## src/rtl/enc_4to2_keycap.sv

```systemverilog
// enc_4to2_keycap: debounced 4-line priority encoder feeding a 4-entry valid/ready FIFO
module enc_4to2_keycap #(
    parameter int DEBOUNCE_CYCLES = 4,
    parameter int CNT_W = 8
) (
    input  logic       clk,
    input  logic       rst,
    input  logic [3:0] in,
    output logic [1:0] out_code,
    output logic       out_multi,
    output logic       out_valid,
    input  logic       out_ready,
    output logic [2:0] level,
    output logic       overflow
);
    typedef enum logic [1:0] {IDLE, DEBOUNCE, HOLD} state_t;
    localparam logic [CNT_W-1:0] LAST = CNT_W'(DEBOUNCE_CYCLES - 1);
    state_t state_q, state_d;
    logic [3:0] cand_q, cand_d;
    logic [CNT_W-1:0] cnt_q, cnt_d;
    logic [2:0] mem_q [4];
    logic [2:0] mem_d [4];
    logic [1:0] wr_q, wr_d, rd_q, rd_d;
    logic [2:0] level_q, level_d;
    logic ovf_q, ovf_d;
    logic push, pop, accept;
    logic [2:0] entry;
    assign entry = {$countones(cand_q) > 1,
                    cand_q[3] ? 2'b11 : cand_q[2] ? 2'b10 : cand_q[1] ? 2'b01 : 2'b00};
    assign push = state_q == DEBOUNCE && in == cand_q && cnt_q == LAST;
    assign pop = level_q != 3'd0 && out_ready;
    assign accept = push && (level_q != 3'd4 || pop);
    always_comb begin
        state_d = state_q;
        cand_d = cand_q;
        cnt_d = cnt_q;
        if (state_q == IDLE && in != 4'd0) begin
            state_d = DEBOUNCE;
            cand_d = in;
            cnt_d = '0;
        end else if (state_q == DEBOUNCE) begin
            if (in == 4'd0) state_d = IDLE;
            else if (in != cand_q) begin
                cand_d = in;
                cnt_d = '0;
            end else if (cnt_q == LAST) state_d = HOLD;
            else cnt_d = cnt_q + 1'b1;
        end else if (state_q == HOLD && in == 4'd0) state_d = IDLE;
        mem_d = mem_q;
        if (accept) mem_d[wr_q] = entry;
        wr_d = accept ? wr_q + 2'd1 : wr_q;
        rd_d = pop ? rd_q + 2'd1 : rd_q;
        level_d = level_q + 3'(accept) - 3'(pop);
        ovf_d = ovf_q | (push & ~accept);
    end
    always_ff @(posedge clk) begin
        if (rst) begin
            state_q <= IDLE;
            cand_q <= '0;
            cnt_q <= '0;
            mem_q <= '{default: '0};
            wr_q <= '0;
            rd_q <= '0;
            level_q <= '0;
            ovf_q <= 1'b0;
        end else begin
            state_q <= state_d;
            cand_q <= cand_d;
            cnt_q <= cnt_d;
            mem_q <= mem_d;
            wr_q <= wr_d;
            rd_q <= rd_d;
            level_q <= level_d;
            ovf_q <= ovf_d;
        end
    end
    assign out_valid = level_q != 3'd0;
    assign out_code = out_valid ? mem_q[rd_q][1:0] : 2'b00;
    assign out_multi = out_valid & mem_q[rd_q][2];
    assign level = level_q;
    assign overflow = ovf_q;
endmodule

```

## config.mk

```make
export PLATFORM = asap7
export DESIGN_NAME = enc_4to2_keycap
export DESIGN_NICKNAME = d
export VERILOG_FILES = /design/src/rtl/enc_4to2_keycap.sv
export SDC_FILE = /design/constraint.sdc
export NUM_CORES = 1
export LEC_CHECK = 0
export CORE_ASPECT_RATIO = 1.25
export CORE_MARGIN = 1.5
export CORE_UTILIZATION = 40
export CORNER = BC
export CTS_CLUSTER_SIZE = 20
export DETAILED_ROUTE_END_ITERATION = 8
export DONT_BUFFER_PORTS = 1
export HOLD_SLACK_MARGIN = 2.0
export MAX_ROUTING_LAYER = M5
export PLACE_DENSITY = 0.64
export SLEW_MARGIN = 10
export SYNTH_ARGS = -nofsm -noshare
export SYNTH_HDL_FRONTEND = slang
export SYNTH_SLANG_ARGS = --single-unit
```

## constraint.sdc

```tcl
# times in ps, capacitances in fF
create_clock -name clk -period 510 [get_ports clk]
set_input_delay 51 -clock clk [delete_from_list [all_inputs] [get_ports clk]]
set_output_delay 51 -clock clk [all_outputs]
set_load 2 [all_outputs]
```

==> out/qor.txt, run 1 <==
post-CTS sizing: 0
Worst-Skew Late Latency: 38 ps
Worst Hold Launch: rst
min Tclk post-route: 294 ps
Seq/Total Area, Yosys: 0.354
Remaining Overflow, GRT: 0
root buffer cell: BUFx2
Slew HR: 0.685
M4 usage: 0.0198
crit end category: flop
first-pass GRT wire length: 735 um
number of synthesized register bits: 34
fin crit share: 0.577
Final Skew: 3.35 ps
DRC Markers: 0
Gate Count Post-Synth: 213
M3 Use GR: 0.0826
ratio of cells with drive above 1 in the final layout: 0.327
worst hold path type: in -> reg
fmax: 3.40 GHz
busiest layer in global routing: M2
Cell Rows: 34
count leader, synth: DFFHQNx1
mapped cell area: 28.0 um^2
Final Util: 0.432
largest net degree at the start of global routing: 25
vias in the first global route: 1,580
Hold Fails Final Rpt: 0
# IOs: 15
post-route ant nets: 0
Setup-failing EPs final: 0
R2R Path End: level[2]
port bufs: 0
type of origin of the critical path: flop
Slew @ Worst Pin: 101 ps
# fillers: 353
First-pass DRT Iterations: 3
Core ar.: 68.4 um^2
Reg2Reg Depth: 9
Die H: 12.4 um
post-synth top area cell: DFFHQNx1
Hold Crit Depth: 1
clock share of power: 0.257
max incr delay on CP: 56 ps
CP max FO: 17
DIE AREA: 130 um^2
Final TNS setup: 0 ps
fin nets: 215
Worst Path Required: 540 ps
peak supply drop: 1550 uV
Yosys Warn Count: 1
top post-synthesis cells by count: 34 x DFFHQNx1, 32 x NAND2x1, 23 x OA211x2
Sink Count: 34
synth unique cells: 36
cts hold-fix bufs: 0
CTS H-Tree Depth: 2
top_reg_cell synth: DFFHQNx1
worst r2r src: cand_q[1]
combinational fraction of design power: 0.285
P_sw: 0.0000799 W
sequential share of power: 0.458
Die X: 10.5 um
synth top area cells: DFFHQNx1 35%, NAND2x1 10%, OA211x2 9.6%
Setup CP Type: reg -> reg
Mean Syn Cell Area: 0.132 um^2
clock slew seen by the registers of the worst setup and hold paths: 23 ps
Area Overhead vs Synth: 5.46%
reg-to-reg slack, setup: 216 ps
per-cell routed wire length: 1.61 um
Async S/R FF share, synth: 0
hold endpoint: rd_q[1]
CP bufs+invs: 0
setup bufs post-CTS: 0
GRT Overall Usage: 0.0564
Power per Cell Area: 8850 mW/mm^2
Initial Util: 0.410
CTS max path bufs: 2
slowest stage cell on the critical path: DFFHQNx1
crit-path most repeated cell: XNOR2x2
GP Congestion: 0.535
RSZ-0062 raised after global routing: no
CP cell instances: XNOR2x2 -> OR4x2 -> OR3x4 -> AND2x4 -> OAI21x1 -> FAx1 -> XNOR2x2 -> XNOR2x2 -> AND2x2
M2 Use GR: 0.0975
Yosys top cell area share: 0.354
initial detailed-routing violation count: 44
CTS buffer count: 5
max_cap viols: 0
max-slew violation count: 0
leak pwr: 18.1 nW
final WL: 444 um
CTS tree: built
# diodes: 0
Net Sw Frac: 0.305
Int Power: 0.000182 W
Net Count, Synth: 221
dpl hpwl: 328 um
crit path DAT: 324 ps
CP delay by family, top: simple AND/OR/NAND/NOR gates
vias per inst: 6.26
total vias in the final route: 1,727
outcome: completed
-- logic make-up (layout without fill, tap and decap cells) --
group,count (synthesis),count (layout),share of synthesized area
adder cells (fa/ha/maj),2,2,0.0120
AO/OA/AOI/OAI,55,55,0.231
flip-flops,34,34,0.354
buffers and inverters,31,26,0.0723
AND/OR/NAND/NOR,83,83,0.284
XOR/XNOR,8,8,0.0468
-- how the worst max path moves through the flow --
stage,startpoint,endpoint,depth (start not counted)
6_report,cand_q[1],level[2],9
5_1_grt,cand_q[1],level[2],9
4_1_cts,cand_q[1],level[2],9
3_5_place_dp,cand_q[1],level[2],9
3_3_place_gp,cand_q[1],level[2],9
2_1_floorplan,cnt_q[0],level[2],10
-- through the flow --
stage,instance area (um^2),std cells,power [W],setup WS [ps],hold slack (ps)
after floorplan,28.0,213,0.000194,236,44.6
after global placement,28.8,268,0.000199,217,47.2
after detailed placement,28.8,268,0.000199,215,46.6
after CTS,29.6,276,0.000264,218,4.68
after global routing,29.6,276,0.000270,210,3.84
final,29.6,276,0.000262,216,5.68
-- sequential cells by signal (all words and copies together) (netlist names) --
register  cells
state_q       2
wr_q          2
level         3
overflow      1
rd_q          2
cnt_q         8
cand_q        4
mem_q        12
-- layer usage --
metal  wire length [um]  up-vias
M1                    -      723
M2                  190      941
M3                  209       55
M4                   35        8
M5                    8        0
M6                    0        0
M7                    0        -
-- cell usage in the layout (no fill, tap or decap), drive strengths merged --
master,n
AND2,9
AND3,10
AO21,3
AO211,1
AO22,1
AO32,2
AOI21,3
AOI211,2
AOI22,1
BUF,8
DFFHQN,34
FA,1
INV,18
MAJ,1
NAND2,32
NAND3,1
NOR2,10
NOR3,1
OA21,10
OA211,23
OAI21,8
OAI22,1
OR2,3
OR3,6
OR4,7
OR5,4
XNOR2,7
XOR2,1
-- power groups by stage --
stage | sequential [W] | combinational, W | clock, W
6_report | 0.000120 | 0.0000746 | 0.0000673
5_1_grt | 0.000120 | 0.0000785 | 0.0000712
4_1_cts | 0.000120 | 0.0000756 | 0.0000685
3_5_place_dp | 0.000124 | 0.0000752 | 0
3_3_place_gp | 0.000124 | 0.0000753 | 0
2_1_floorplan | 0.000121 | 0.0000737 | 0
-- final cells by class --
cell class / count / area (um^2) / area share
Clock buffer: 8 / 0.787 / 0.0266
Multi-Input combinational cell: 148 / 16.1 / 0.544
Tap cell: 68 / 1.98 / 0.0671
Inverter: 18 / 0.787 / 0.0266
Sequential cell: 34 / 9.91 / 0.335
Note: power is estimated with default switching activity, not from simulation.
==> inputs of run 2 (changes only) <==
Settings changed: PLACE_DENSITY 0.64 to 0.66.
Clock period 510 ps to 270 ps, I/O delays scaled along.
==> run 2 against run 1 <==
Hold slack worse by 1.4 ps. First-iteration DRC count up 4.5%. Critical path depth unchanged. Clock power up 110%. Clock skew up 0.55 ps. Maximum frequency up 16%. Global-route usage up 0.37 points. Register-to-register slack worse by 200 ps.
==> out/qor.txt, run 2 (same netlist as run 1, synthesis figures left out) <==
most frequent cells in the layout: 33 x DFFHQNx1, 32 x NAND2x1, 23 x OA211x2
post-CTS sizing: 0
Setup CP Type: reg -> reg
Power per Cell Area: 16,700 mW/mm^2
clock slew seen by the registers of the worst setup and hold paths: 24 ps
total power: 0.000523 W
final WL: 470 um
Setup-failing EPs final: 0
Layout Cells excl Fill: 296
CP max FO: 5
M3 Use GR: 0.0936
crit path DAT: 286 ps
CTS tree: built
# diodes: 0
first-pass GRT wire length: 776 um
total vias in the final route: 1,843
max incr delay on CP: 47 ps
vias in the first global route: 1,744
Die X: 10.5 um
largest net degree at the start of global routing: 25
Cell Rows: 34
fin nets: 236
# IOs: 15
Worst-Skew Late Latency: 38 ps
combinational fraction of design power: 0.315
Area Overhead vs Synth: 11.8%
# fillers: 368
M2 Use GR: 0.0979
Inst Count DP: 281
fmax: 3.93 GHz
Remaining Overflow, GRT: 0
slowest stage cell on the critical path: DFFHQNx1
Slew HR: 0.694
busiest layer in global routing: M2
Final Skew: 3.90 ps
CTS max path bufs: 2
post-route ant nets: 0
Final TNS setup: 0 ps
ratio of cells with drive above 1 in the final layout: 0.390
max-slew violation count: 0
Die H: 12.4 um
GRT Overall Usage: 0.0600
max_cap viols: 0
CP delay by family, top: simple AND/OR/NAND/NOR gates
WL M3: 234 um
CTS buffer count: 5
per-cell routed wire length: 1.59 um
sequential share of power: 0.421
number of flip-flops under the largest register name: 12
Worst Setup Slack, final: 15.4 ps
GP Congestion: 0.535
Hold Fails Final Rpt: 0
type of origin of the critical path: flop
RSZ-0062 raised after global routing: no
Worst Hold Launch: out_ready
Largest Register: mem_q
dpl hpwl: 359 um
outcome: completed
Top Registers: mem_q: 12 flops, cnt_q: 8 flops, cand_q: 4 flops
port bufs: 0
routed length on M2: 191 um
crit end category: flop
leak pwr: 20.2 nW
clock share of power: 0.265
Worst Path Required: 301 ps
worst r2r src: cnt_q[1]
Initial Util: 0.410
Sink Count: 34
vias per inst: 6.23
M4 usage: 0.0173
min Tclk post-route: 255 ps
crit-path most repeated cell: XNOR2x2
CP bufs+invs: 0
M4 WL: 29 um
Cell Area, Placed: 29.9 um^2
pre-CTS setup slack: 11.6 ps
commonest non-fill, non-tap cell in the layout: DFFHQNx1
root buffer cell: BUFx2
reg-to-reg slack, setup: 15 ps
Core ar.: 68.4 um^2
P_sw: 0.000154 W
CTS H-Tree Depth: 2
Post-Layout Inst Area: 31.3 um^2
DRC Markers: 0
fin crit share: 0.943
DIE AREA: 130 um^2
Slew @ Worst Pin: 97.8 ps
initial detailed-routing violation count: 46
First-pass DRT Iterations: 4
Net Sw Frac: 0.295
worst hold path type: in -> reg
CP Launch Point: cnt_q[1]
peak supply drop: 2930 uV
Int Power: 0.000369 W
CP cell instances: OR2x6 -> OR4x2 -> OR3x4 -> AND2x4 -> OAI21x1 -> FAx1 -> XNOR2x2 -> XNOR2x2 -> AND2x2
## run 2: cell count changes in the layout (fill, tap and decap cells not counted)
cell      before  now
BUFx3          0   13
BUFx2          6   13
BUFx12         1    2
BUFx4f         1    0
DFFHQNx1      34   33
DFFHQNx2       0    1
## run 2: layout make-up
cell class,count,area (um^2),area share
Sequential cell,34,9.93,0.317
Inverter,18,0.787,0.0251
Clock buffer,7,0.831,0.0265
Timing Repair Buffer,21,1.72,0.0549
Tap cell,68,1.98,0.0633
Multi-Input combinational cell,148,16.1,0.513
## run 2: tightest hold or removal path, stage by stage
cell and delay [ps]:
NAND2x1 6, OAI22x1 6, OA21x2 16
## run 2: power groups by stage
stage | clock network, W | logic (W) | registers [W]
2_1_floorplan | 0 | 0.000139 | 0.000228
3_3_place_gp | 0 | 0.000163 | 0.000228
3_5_place_dp | 0 | 0.000163 | 0.000228
4_1_cts | 0.000140 | 0.000166 | 0.000220
5_1_grt | 0.000146 | 0.000173 | 0.000221
6_report | 0.000138 | 0.000164 | 0.000220
## run 2: path summary, 6_finish.rpt
kind,to,cells past startpoint
worst min-delay path,level[0],3
worst max-delay path,level[2],9
worst max register to register,level[2],9
worst min register to register,wr_q[1],2
## run 2: per-stage QoR
stage,util,hold slack [ps]
detailed placement,0.438,24.2
global route,0.458,2.12
CTS,0.458,3.10
finish,0.458,4.28
floorplan,-,23.3
global placement,0.438,24.0
## run 2: metal layers
metal,up-vias,part of all wire
M7,-,0
M4,11,0.062
M6,0,0
M1,763,-
M5,0,0.030
M2,1000,0.41
M3,69,0.50
## run 2: timing repair
| item | in CTS | in global routing |
|---|---|---|
| setup buffers | 0 | 0 |
| hold buffers | 8 | 0 |
| endpoints found under the setup margin | 0 | 0 |
| hold endpoints to repair | 7 | 0 |
==> inputs of run 3 (changes only) <==
Settings changed: CORE_UTILIZATION 40 to 50, PLACE_DENSITY 0.66 to 0.78.
Clock period 270 ps to 310 ps, I/O delays scaled along.
==> run 3 against run 2 <==
Critical path depth is the same. Wire length shrank 6.6%. Sequential share of layout area grew 1.3 points. Clock skew fell by 1.1 ps. Via count is 3.0% lower. Utilization rose by 10 points. Maximum frequency shrank 8.3%. Clock power down 9%. Register-to-register slack improved by 17 ps. Non-clock buffer count down 13. Critical path type unchanged. Highest routed layer unchanged.
==> out/qor.txt, run 3 (same netlist as run 1, synthesis figures left out) <==
Final Skew: 2.78 ps
routed length on M2: 180 um
fin crit share: 0.895
WL M3: 222 um
CP max FO: 12
fmax: 3.60 GHz
RSZ-0062 raised after global routing: no
leak pwr: 18.7 nW
GRT Overall Usage: 0.0680
pre-CTS setup slack: 32.0 ps
post-route ant nets: 0
max_cap viols: 0
Hold Fails Final Rpt: 0
commonest non-fill, non-tap cell in the layout: DFFHQNx1
# IOs: 15
CTS tree: built
reg-to-reg slack, setup: 32 ps
vias per inst: 6.48
ratio of cells with drive above 1 in the final layout: 0.352
Sink Count: 34
Initial Util: 0.521
outcome: completed
# fillers: 315
most frequent cells in the layout: 34 x DFFHQNx1, 32 x NAND2x1, 23 x OA211x2
vias in the first global route: 1,710
type of origin of the critical path: flop
First-pass DRT Iterations: 3
max-slew violation count: 0
Worst Setup Slack, final: 32.4 ps
total vias in the final route: 1,788
Hold Crit Depth: 2
area of the multi-input gates: 16.1 um^2
Largest Register: mem_q
root buffer cell: BUFx2
first-pass GRT wire length: 759 um
CTS max path bufs: 2
crit end category: flop
Die X: 9.70 um
GP Congestion: 0.516
Worst Path Required: 341 ps
Layout Cells excl Fill: 276
M4 WL: 24 um
CTS buffer count: 5
Inst Count DP: 261
Remaining Overflow, GRT: 0
Slew HR: 0.688
Reg2Reg Depth: 9
largest net degree at the start of global routing: 25
dpl hpwl: 323 um
Final TNS setup: 0 ps
number of flip-flops under the largest register name: 12
total power: 0.000448 W
min Tclk post-route: 278 ps
DRC Markers: 0
CTS H-Tree Depth: 2
worst hold path type: in -> reg
per-cell routed wire length: 1.59 um
Core ar.: 53.8 um^2
Setup-failing EPs final: 0
Setup CP Type: reg -> reg
crit path DAT: 308 ps
Sequential Area: 9.91 um^2
Top Registers: mem_q: 12 flops, cnt_q: 8 flops, cand_q: 4 flops
fin nets: 223
final WL: 439 um
Final Util: 0.559
# diodes: 0
Slew @ Worst Pin: 99.7 ps
Die H: 11.4 um
Cell Rows: 30
Power per Cell Area: 14,900 mW/mm^2
clock slew seen by the registers of the worst setup and hold paths: 25 ps
initial detailed-routing violation count: 38
port bufs: 0
Area Overhead vs Synth: 7.18%
Worst-Skew Late Latency: 38 ps
DIE AREA: 110 um^2
peak supply drop: 2460 uV
==> run 3: cell count changes in the layout (fill, tap and decap cells not counted) <==
cell and delta:
DFFHQNx1 +1, BUFx3 -12, INVx3 +1, BUFx2 -1, DFFHQNx2 -1
==> run 3: worst paths after layout <==
check	from	end
worst max-delay path	cnt_q[0]	level[2]
worst min register to register	overflow	overflow
worst min-delay path	out_ready	rd_q[0]
worst max register to register	cnt_q[0]	level[2]
==> run 3: metrics by stage <==
step                cell area [um^2]  hold slack (ps)
finish                          30.0             4.19
global route                    30.0             2.42
CTS                             30.0             3.21
detailed placement              28.6             28.0
global placement                28.6             27.9
floorplan                       28.0             27.3
==> run 3: area by class of cell <==
type / instances / share of cell area
clock inverters: 1 / 0.00243
repair buffers: 8 / 0.0199
flip-flops and latches: 34 / 0.330
well taps: 60 / 0.0582
multi-input cells: 148 / 0.536
inverters: 18 / 0.0262
clock buffers: 7 / 0.0277
==> run 3: where the power goes <==
group          leakage, nW  internal (W)  switching (W)
clock network        0.723     0.0000670      0.0000587
logic                 12.4     0.0000651      0.0000600
registers             5.56      0.000181      0.0000167
total                 18.7      0.000313       0.000135
==> run 3: critical path: stages, from the launching register on <==
cell and delay (ps):
DFFHQNx1 52, OR2x6 28, OR4x2 45, OR3x4 40, AND2x4 17, OAI21x1 11, FAx1 16, XNOR2x2 25
XNOR2x2 20, AND2x2 14
==> run 3: per-layer routing <==
metal  global-route usage  vias up  share of wire
M1                      -      739              -
M5                 0.0143        0          0.025
M3                  0.110       54           0.51
M7                      -        -              0
M2                  0.108      983           0.41
M6                      -        0              0
M4                 0.0197       12          0.055
==> run 3: what timing repair did <==
item / 4_1_cts / 5_1_grt
gates resized for setup: 0 / 0
endpoints found under the hold margin: 6 / 0
hold buffers: 7 / 0
setup buffers: 0 / 0
